==> src/rtl/irq_ctrl_pkg.sv <==
// irq_ctrl_pkg: register map, CTRL bit positions and FSM state type for irq_ctrl.
package irq_ctrl_pkg;

  localparam logic [7:0] ADDR_ENABLE  = 8'h00;
  localparam logic [7:0] ADDR_PENDING = 8'h01;
  localparam logic [7:0] ADDR_CTRL    = 8'h02;
  localparam logic [7:0] ADDR_EOI     = 8'h03;
  localparam logic [7:0] ADDR_VECTOR  = 8'h04;

  localparam int CTRL_GIE   = 0;
  localparam int CTRL_INSVC = 1;

  // Source index width; sources are limited to 8.
  localparam int IDX_W = 3;

  typedef enum logic [1:0] {
    ST_IDLE    = 2'd0,
    ST_REQUEST = 2'd1,
    ST_SERVICE = 2'd2
  } state_t;

endpackage

==> src/rtl/irq_prio_enc.sv <==
// irq_prio_enc: lowest-index-wins priority encoder, purely combinational.
module irq_prio_enc
  import irq_ctrl_pkg::*;
#(
  parameter int N = 8
) (
  input  logic [N-1:0]     i_req,
  output logic             o_valid,
  output logic [IDX_W-1:0] o_idx
);

  // Scan from the top down so the lowest set index is the last one written.
  always_comb begin
    o_valid = 1'b0;
    o_idx   = '0;
    for (int i = N - 1; i >= 0; i--) begin
      if (i_req[i]) begin
        o_valid = 1'b1;
        o_idx   = IDX_W'(i);
      end
    end
  end

endmodule

==> src/rtl/irq_ctrl.sv <==
// irq_ctrl: edge-latching, masked, prioritised interrupt controller with a
// vectored req/ack handshake and an 8-bit register bus.
// Build option IRQ_CTRL_SYNC_EN: two-flop synchroniser on every irq_in bit.
module irq_ctrl
  import irq_ctrl_pkg::*;
#(
  parameter int         N_IRQ         = 8,
  parameter logic [7:0] VECTOR_BASE   = 8'h10,
  parameter int         VECTOR_STRIDE = 4
) (
  input  logic             clk,
  input  logic             rst_n,
  input  logic [N_IRQ-1:0] irq_in,
  input  logic [7:0]       din,
  input  logic [7:0]       address,
  input  logic             w_en,
  input  logic             r_en,
  output logic [7:0]       dout,
  output logic             irq_req,
  output logic [7:0]       irq_vector,
  input  logic             irq_ack
);

  logic [N_IRQ-1:0] w_src;
  logic [N_IRQ-1:0] r_prev;
  logic [N_IRQ-1:0] w_edge;
  logic [N_IRQ-1:0] r_pending;
  logic [N_IRQ-1:0] r_enable;
  logic             r_gie;
  state_t           r_state, w_state_nxt;
  logic [IDX_W-1:0] r_idx;
  logic [7:0]       r_vec;
  logic             w_valid;
  logic [IDX_W-1:0] w_idx;
  logic [7:0]       w_vec;
  logic             w_in_svc;
  logic             w_take;
  logic             w_ack;
  logic             w_eoi;
  logic [N_IRQ-1:0] w_w1c;
  logic [N_IRQ-1:0] w_ack_clr;

`ifdef IRQ_CTRL_SYNC_EN
  logic [N_IRQ-1:0] r_sync1, r_sync2;

  // Two-flop synchroniser for sources not timed to clk.
  always_ff @(posedge clk or negedge rst_n) begin
    if (!rst_n) begin
      r_sync1 <= '0;
      r_sync2 <= '0;
    end else begin
      r_sync1 <= irq_in;
      r_sync2 <= r_sync1;
    end
  end

  assign w_src = r_sync2;
`else
  assign w_src = irq_in;
`endif

  // History is reset to 0 so a source already high at reset release counts once.
  always_ff @(posedge clk or negedge rst_n) begin
    if (!rst_n) r_prev <= '0;
    else        r_prev <= w_src;
  end

  assign w_edge    = w_src & ~r_prev;
  assign w_ack     = (r_state == ST_REQUEST) & irq_ack;
  assign w_eoi     = w_en & (address == ADDR_EOI);
  assign w_w1c     = (w_en && address == ADDR_PENDING) ? din[N_IRQ-1:0] : '0;
  assign w_ack_clr = w_ack ? (N_IRQ'(1) << r_idx) : '0;

  irq_prio_enc #(.N(N_IRQ)) u_prio (
    .i_req   (r_pending & r_enable),
    .o_valid (w_valid),
    .o_idx   (w_idx)
  );

  assign w_vec  = VECTOR_BASE + 8'(w_idx) * 8'(VECTOR_STRIDE);
  assign w_take = r_gie & w_valid;

  // Pending: clears (W1C or ack) are applied first so a same-cycle edge wins.
  always_ff @(posedge clk or negedge rst_n) begin
    if (!rst_n) r_pending <= '0;
    else        r_pending <= (r_pending & ~w_w1c & ~w_ack_clr) | w_edge;
  end

  // ENABLE and GIE configuration writes.
  always_ff @(posedge clk or negedge rst_n) begin
    if (!rst_n) begin
      r_enable <= '0;
      r_gie    <= 1'b0;
    end else if (w_en) begin
      if (address == ADDR_ENABLE) r_enable <= din[N_IRQ-1:0];
      if (address == ADDR_CTRL)   r_gie    <= din[CTRL_GIE];
    end
  end

  // FSM state register.
  always_ff @(posedge clk or negedge rst_n) begin
    if (!rst_n) r_state <= ST_IDLE;
    else        r_state <= w_state_nxt;
  end

  // FSM next state; ack takes precedence over a same-cycle GIE clear.
  always_comb begin
    w_state_nxt = r_state;
    case (r_state)
      ST_IDLE:    if (w_take) w_state_nxt = ST_REQUEST;
      ST_REQUEST: if (irq_ack) w_state_nxt = ST_SERVICE;
                  else if (!r_gie) w_state_nxt = ST_IDLE;
      ST_SERVICE: if (w_eoi) w_state_nxt = ST_IDLE;
      default:    w_state_nxt = ST_IDLE;
    endcase
  end

  // FSM outputs.
  always_comb begin
    irq_req  = (r_state == ST_REQUEST);
    w_in_svc = (r_state == ST_SERVICE);
  end

  // Capture the candidate when leaving IDLE; held unchanged through REQUEST.
  always_ff @(posedge clk or negedge rst_n) begin
    if (!rst_n) begin
      r_idx <= '0;
      r_vec <= 8'h00;
    end else if (r_state == ST_IDLE && w_take) begin
      r_idx <= w_idx;
      r_vec <= w_vec;
    end
  end

  assign irq_vector = r_vec;

  // Registered read port; holds its value when not reading.
  always_ff @(posedge clk or negedge rst_n) begin
    if (!rst_n) begin
      dout <= 8'h00;
    end else if (r_en) begin
      case (address)
        ADDR_ENABLE:  dout <= 8'(r_enable);
        ADDR_PENDING: dout <= 8'(r_pending);
        ADDR_CTRL:    dout <= {6'b0, w_in_svc, r_gie};
        ADDR_VECTOR:  dout <= w_valid ? w_vec : 8'h00;
        default:      dout <= 8'h00;
      endcase
    end
  end

endmodule
==> config.mk <==
export PLATFORM = asap7
export DESIGN_NAME = irq_ctrl
export DESIGN_NICKNAME = d
export VERILOG_FILES = /design/src/rtl/irq_ctrl_pkg.sv /design/src/rtl/irq_prio_enc.sv /design/src/rtl/irq_ctrl.sv
export SDC_FILE = /design/constraint.sdc
export NUM_CORES = 1
export LEC_CHECK = 0
export ABC_AREA = 0
export BUFFER_PORTS_ARGS = -buffer_cell BUFx2_ASAP7_75t_R
export CORE_UTILIZATION = 30
export CORNER = BC
export DETAILED_ROUTE_END_ITERATION = 8
export PLACE_DENSITY = 0.6
export SLEW_MARGIN = 5
export SYNTH_ARGS = -nofsm -noshare
export SYNTH_HDL_FRONTEND = slang
export SYNTH_SLANG_ARGS = --single-unit
==> constraint.sdc <==
# times in ps, capacitances in fF
create_clock -name clk -period 560 [get_ports clk]
set_clock_uncertainty 15 [all_clocks]
set_input_delay 28 -clock clk [delete_from_list [all_inputs] [get_ports clk]]
set_output_delay 28 -clock clk [all_outputs]
set_load 10 [all_outputs]
==> summary.md, run 1 <==
| Metric | Value |
|---|---|
| Final worst path period share | a little under two fifths |
| Via count | ~2.2k |
| Post-synthesis sequential area ratio | about half |
| Worst-path clk slew | 26 ps |
| Vias in the first global route | ~2.2k |
| I/O Pins | 46 |
| Setup TNS | 0 ps |
| CP required | 574 ps |
| Leak | 18.5 nW |
| Final setup margin | 346 ps |
| Tmin final | between 200 and 250 ps |
| R2R cell count | 5 |
| Relative slew slack | 61.0% |
| Drc violations | 0 |
| Router iterations before antenna repair | 4 |
| TritonCTS Buffers | 5 |
| Crit path DAT | 229 ps |
| Status | complete, no violations |
| CTS resizes | 0 |
| Max VDD drop | 1.26 mV |
| Area fraction of the dominant cell type after synthesis | 50.9% |
| Crit Reg-Reg Startpoint | r_enable[6]$_DFFE_PN0P_ |
| Total gr overflow | 0 |
| Fill cells | 500 |
| Worst min-delay path class | in -> reg |
| Pwr Density | 7060 mW/mm^2 |
| Die Y-Extent | around 12 um |
| Inserted Diodes | 0 |
| Pre-CTS WS | around 330 ps |
| R2r setup slk | 346 ps |
| Crit-path max FO | 4 |
| Hold Fails Final Rpt | 0 |
| Mapped Area | 29.0 um^2 |
| Kind of critical path | reg -> reg |
| Hold endpoint | r_state[1]$_DFFE_PN0P_ |
| Final HPWL DP | 457 um |
| Nets | about 340 |
| CTS Root Cell | BUFx2 |
| Worst-Margin Slew | roughly 120 ps |
| Final max-slew violation count | 0 |
| Aggregate routed wire length | 586 um |
| Cell Rows | 36 |
| Top cells by area, synth | DFFASRHQNx1 (51%), AOI221x1 (5.6%), AO21x1 (4.5%) |
| All-layer global routing usage | 5.45% |
| Synth area leader | DFFASRHQNx1 |
| Finished Layout Cells | about 380 |
| Worst Setup End Kind | flop |
| Most common cell in the netlist | DFFASRHQNx1 |
| Pin count of the biggest net entering global routing | 40 |
| Distinct cells, synth | 26 |
| Max_cap viols | 0 |
| CTS tree | done |
| Peak Freq | 4670 MHz |
| # placed instances | ~330 |
| Worst Min Path Start | irq_ack |
| Chip Width | 11.8 um |
| Share of layout cells above drive strength 1 | 45.8% |
| Core Area | around 95 um^2 |
| RSZ-0062 raised after global routing | false |
| Reg-to-reg critical path endpoint | dout[5]$_DFFE_PN0P_ |
| Critical Path Source Type | flop |
| Routed vias/inst | 5.76 |
| Final Wtd Congestion | 0.559 |
| Worst-case clock buffer depth | 2 |
| Post-Synthesis Cells | 181 |
| Wire per inst | 1.55 um |
| Min-Delay Path Depth | 3 |
| Max H-tree Level | 2 |
| Syn_area_per_cell | 0.160 um^2 |
| Drt initial violations | 54 |
| Synth Flop Type | DFFASRHQNx1 |
| Post-DRT Antenna Nets | 0 |
| Flops & latches, synth | 39 |
| # clock sinks | 39 |
| Layout area overhead | 33.6% |
| Clock Latency Late Sink | 39 ps |
| First-pass GRT wire length | 984 um |
| Die area | 140 um^2 |
| Final setup fails | 0 |
| Synth Warn # | 1 |
| Starting Density | 30.6% |
| Number of port buffers | 41 |
| Commonest cells in the netlist | DFFASRHQNx1 (39), INVx1 (19), AO21x1 (15) |
| Asr flop ratio synth | 100% |
==> critical path, cell delays in order, from the launching register on <==
cell and delay, ps:
DFFASRHQNx1 55, OA22x2 27, OA211x2 31, OR5x1 41, OA222x2 26, AOI21x1 9
==> worst max-delay path by stage <==
stage / start / end / slack (ps) / cells past startpoint
after floorplan: address[7] / r_enable[5]$_DFFE_PN0P_ / 345 / 7
after CTS: r_enable[6]$_DFFE_PN0P_ / dout[5]$_DFFE_PN0P_ / 346 / 5
after detailed placement: address[7] / r_enable[5]$_DFFE_PN0P_ / 330 / 6
after global routing: r_pending[7]$_DFF_PN0_ / dout[5]$_DFFE_PN0P_ / 342 / 5
after global placement: address[7] / r_enable[6]$_DFFE_PN0P_ / 333 / 6
final: r_enable[6]$_DFFE_PN0P_ / dout[5]$_DFFE_PN0P_ / 346 / 5
==> registers in the layout, indices dropped and copies added (netlist names) <==
name / count
r_idx: 3
r_pending: 8
r_prev: 8
r_state: 2
r_enable: 8
irq_vector: 1
dout: 8
r_gie: 1
==> placed cells by master, fill, tap and decap left out, drive strengths merged <==
master	synthesis	final
OA21	11	11
OA222	2	2
OA211	10	10
TIEHI	1	39
OR5	5	5
BUF	7	90
AOI21	10	10
OAI22	1	1
OR4	5	5
AO21	15	15
NAND2	11	11
AND2	8	8
DFFASRHQN	39	39
TIELO	1	4
NOR2	10	10
INV	19	20
OA22	5	5
AOI221	8	8
AND3	3	3
OR3	4	4
OR2	6	6
==> power by group <==
| group | switching, mW | total [mW] | internal [mW] |
|---|---|---|---|
| clock network | 0.0335 | 0.0489 | 0.0154 |
| registers | 0.0134 | 0.118 | 0.104 |
| logic | 0.0642 | 0.107 | 0.0429 |
| total | 0.111 | 0.274 | 0.163 |
==> cell type report <==
type	count	area, um^2	share of cell area, %
Sequential cell	39	14.8	38.1
Multi-Input combinational cell	114	12.6	32.4
Timing Repair Buffer	84	6.12	15.8
Tap cell	72	2.10	5.41
Tie cell	43	1.88	4.85
Inverter	19	0.831	2.14
Clock buffer	6	0.437	1.13
Clock inverter	1	0.0729	0.188
==> per-layer routing <==
layer	wire, um	GRT usage, %	share of wire, %	up-vias
M1	-	-	-	852
M2	231	12.1	39	1183
M3	273	10.7	47	112
M4	52	2.27	8.9	30
M5	28	1.60	4.8	0
M6	0	0	0	0
M7	0	0	0	-
==> stage by stage <==
stage	hold WS, ps	area, um^2	utilization [%]	power [mW]
final	0.957	38.8	40.8	0.274
after global routing	0.263	38.8	40.8	0.285
after CTS	0.513	38.7	40.8	0.275
after detailed placement	15.2	35.2	37.0	0.222
after global placement	15.2	35.2	37.0	0.221
after floorplan	-3.90	30.8	-	0.199
==> cells by family after synthesis <==
family	after synthesis	synth area share, %
flops	39	50.9
buf+inv	26	5.52
simple gates	52	17.0
other cells	2	0.301
compound gates	62	26.3
==> repair_timing <==
item / 4_1_cts / 5_1_grt
setup buffers: 0 / 0
hold buffers: 42 / 1
endpoints found under the hold margin: 71 / 1
(Power assumes the default switching activity.)
==> run 2: changes to the inputs <==
--- a/config.mk
+++ b/config.mk
@@ -10,7 +10,7 @@
 export CORE_UTILIZATION = 30
 export CORNER = BC
 export DETAILED_ROUTE_END_ITERATION = 8
-export PLACE_DENSITY = 0.6
+export PLACE_DENSITY = 0.62
 export SLEW_MARGIN = 5
 export SYNTH_ARGS = -nofsm -noshare
 export SYNTH_HDL_FRONTEND = slang
==> constraint.sdc (replaced) <==
# times in ps, capacitances in fF
create_clock -name clk -period 180 [get_ports clk]
set_clock_uncertainty 15 [all_clocks]
set_input_delay 9 -clock clk [delete_from_list [all_inputs] [get_ports clk]]
set_output_delay 9 -clock clk [all_outputs]
set_load 10 [all_outputs]
==> run 2 against run 1 <==
  * The flow now finishes with violations (setup timing)
  * Register-to-register slack lost 360 ps
  * Clock-buffer cell count is the same
  * Highest routed layer unchanged
  * Total power grew to 3.4 times the previous value
  * Cell area grew 16%
  * First-iteration DRC count shrank 41%
  * Sequential share of layout area shrank 5.2 points
  * Final cell count grew 20%
  * Global-route usage grew 0.57 points
  * Clock power grew to 3.0 times the previous value
  * Combinational power grew to 3.9 times the previous value
==> summary.md, run 2 (synthesis results as in run 1) <==
| Metric | Value |
|---|---|
| Multi-input logic area | 12.6 um^2 (+0.35%) |
| Inserted Diodes | 0 (unchanged) |
| Die area | 140 um^2 (unchanged) |
| Critical Path Source Type | flop |
| Final HPWL DP | 488 um (+6.9%) |
| Die Y-Extent | 11.8 um (unchanged) |
| First-pass GRT wire length | 1.08 mm (+10%) |
| Delay-heaviest family, CP | compound AO/OA/AOI/OAI gates |
| Post-DRT Antenna Nets | 0 (unchanged) |
| Final setup fails | 7 (+7) |
| Buf/Inv on CP | 0 (unchanged) |
| Clock Latency Late Sink | 38 ps (about the same) |
| Worst Setup End Kind | flop |
| Max VDD drop | 5.49 mV (+340%) |
| # placed instances | 354 (+7.9%) |
| Internal power | 0.566 mW (+250%) |
| TritonCTS Buffers | 5 (unchanged) |
| Switch share | 38.7% (-1.8 points) |
| Leak | 24.6 nW (+33%) |
| Fin Hold WS | 0.816 ps (-0.142 ps) |
| Worst path slowest cell | DFFASRHQNx1 |
| Layout area overhead | 54.8% |
| Pwr Density | 20600 mW/mm^2 (+190%) |
| Crit-path max FO | 4 (unchanged) |
| I/O Pins | 46 (unchanged) |
| Fill cells | 499 (-0.20%) |
| Drt initial violations | 32 (-41%) |
| Worst min-delay path class | in -> reg |
| Final Instance Area | 45.0 um^2 (+16%) |
| Finished Layout Cells | 454 (+20%) |
| M4 wire length | 54 um (+3.8%) |
| Status | finished, violations left |
| Hold Fails Final Rpt | 0 (unchanged) |
| CP peak stage delay | 55 ps (about the same) |
| Drc violations | 0 (unchanged) |
| Switching pwr | 0.358 mW (+220%) |
| CP cell instances | OA22x2, OA211x2, OA22x2, OA211x2, AOI21x1 |
| Pre-CTS WS | -19.3 ps (-350 ps) |
| # clock sinks | 39 (unchanged) |
| Leading cell type in the layout, fill and taps excluded | BUFx2 |
| Via count | 2497 (+15%) |
| Chip Width | 11.8 um (unchanged) |
| Total gr overflow | 0 (unchanged) |
| Share of layout cells above drive strength 1 | 57.3% (+12 points) |
| Final worst path period share | 106% (+67 points) |
| Pin count of the biggest net entering global routing | 40 (unchanged) |
| Nets | 412 (+23%) |
| Vias in the first global route | 2450 (+11%) |
| Starting Density | 30.6% (unchanged) |
| Aggregate routed wire length | 647 um (+10%) |
| Wire length on M2 | 252 um (+9.1%) |
| Max_cap viols | 0 (unchanged) |
| Sequential Area | 14.8 um^2 (unchanged) |
| Number of port buffers | 41 (unchanged) |
| Router iterations before antenna repair | 4 (unchanged) |
| All-layer global routing usage | 6.02% (+0.57 points) |
| Kind of critical path | reg -> reg |
| Core Area | 95.0 um^2 (unchanged) |
| Final Wtd Congestion | 0.539 (-3.6%) |
| Cell Rows | 36 (unchanged) |
| Min-Delay Path Depth | 5 (+2) |
| Worst-Margin Slew | 134 ps (+9.52 ps) |
| CTS tree | done |
| Combinational power share | 45.3% (+6.2 points) |
| Worst-path clk slew | 24 ps (-2 ps) |
| Most frequent cells in the layout | BUFx2 (132), DFFASRHQNx1 (39), TIEHIx1 (39), BUFx3 (34), INVx1 (19) |
| Final max-slew violation count | 0 (unchanged) |
| RSZ-0062 raised after global routing | true |
| Routed vias/inst | 5.50 (-4.5%) |
| Relative slew slack | 58.0% (-3.0 points) |
| M3 Routed Length | 319 um (+17%) |
| Worst-case clock buffer depth | 2 (unchanged) |
| CP required | 191 ps (-384 ps) |
| Power share of the sequential group | 39.1% (-3.9 points) |
| Crit path DAT | 201 ps (-28 ps) |
| Tmin final | 190 ps (-24.1 ps) |
| Max H-tree Level | 2 (unchanged) |
| Wire per inst | 1.43 um (-8.1%) |
| CTS Root Cell | BUFx2 |
| Peak Freq | 5260 MHz (+13%) |
| Clk network pwr share | 15.7% (-2.1 points) |
| Final setup margin | -10.3 ps (-356 ps) |
| CP Depth | 5 (unchanged) |
| Failing checks | setup timing |
| Dpl cell area | 37.4 um^2 (+6.5%) |
| R2R cell count | 5 (unchanged) |
run 2: power groups by stage:
stage          clock network [mW]  registers (mW)  logic [mW]
5_1_grt                     0.156           0.365       0.437
3_3_place_gp                    0           0.370       0.337
4_1_cts                     0.147           0.362       0.405
2_1_floorplan                   0           0.369       0.252
6_report                    0.145           0.361       0.418
3_5_place_dp                    0           0.371       0.339
run 2: worst reg2reg max path: stages (launching register included):
cell	delay, ps
DFFASRHQNx1	55
OA22x2	24
OA211x2	29
OA22x2	20
OA211x2	26
AOI21x1	9
run 2: per-stage QoR:
step / util (%) / total power [mW] / TNS, ps
after floorplan: - / 0.621 / -62.4
after global placement: 39.4 / 0.707 / -209
after detailed placement: 39.4 / 0.710 / -241
after CTS: 46.8 / 0.914 / -38.0
after global routing: 47.3 / 0.958 / -80.2
final: 47.3 / 0.925 / -36.3
run 2: final cells by class:
class                   instances  area share (%)
clock buffers                   6           0.973
inverters                      19            1.85
multi-input cells             114            28.1
flip-flops and latches         39            32.9
well taps                      72            4.67
tie cells                      43            4.18
repair buffers                161            27.4
run 2: per-layer routing:
metal | up-vias | track usage [%] | part of all wire [%]
M7 | - | 0 | 0
M6 | 0 | 0 | 0
M5 | 0 | 1.63 | 3.2
M4 | 25 | 2.56 | 8.3
M3 | 114 | 12.0 | 49
M2 | 1353 | 13.4 | 39
M1 | 1005 | - | -
run 2: path summary, 6_finish.rpt:
path                                           to                   start  slack, ps
max                           dout[4]$_DFFE_PN0P_  r_pending[0]$_DFF_PN0_        -10
min                           dout[5]$_DFFE_PN0P_                    r_en        0.8
min reg2reg                r_pending[6]$_DFF_PN0_     r_prev[6]$_DFF_PN0_         24
max reg2reg                   dout[4]$_DFFE_PN0P_  r_pending[0]$_DFF_PN0_        -10
min in group asynchronous     dout[7]$_DFFE_PN0P_                   rst_n          6
max in group asynchronous       r_gie$_DFFE_PN0P_                   rst_n        110
run 2: repair_timing:
item | in CTS | in global routing
setup buffers | 5 | 5
hold endpoints to repair | 74 | 2
setup endpoints to repair | 6 | 14
hold buffers | 83 | 2
resized for setup | 2 | 2
pin swaps | 8 | 7
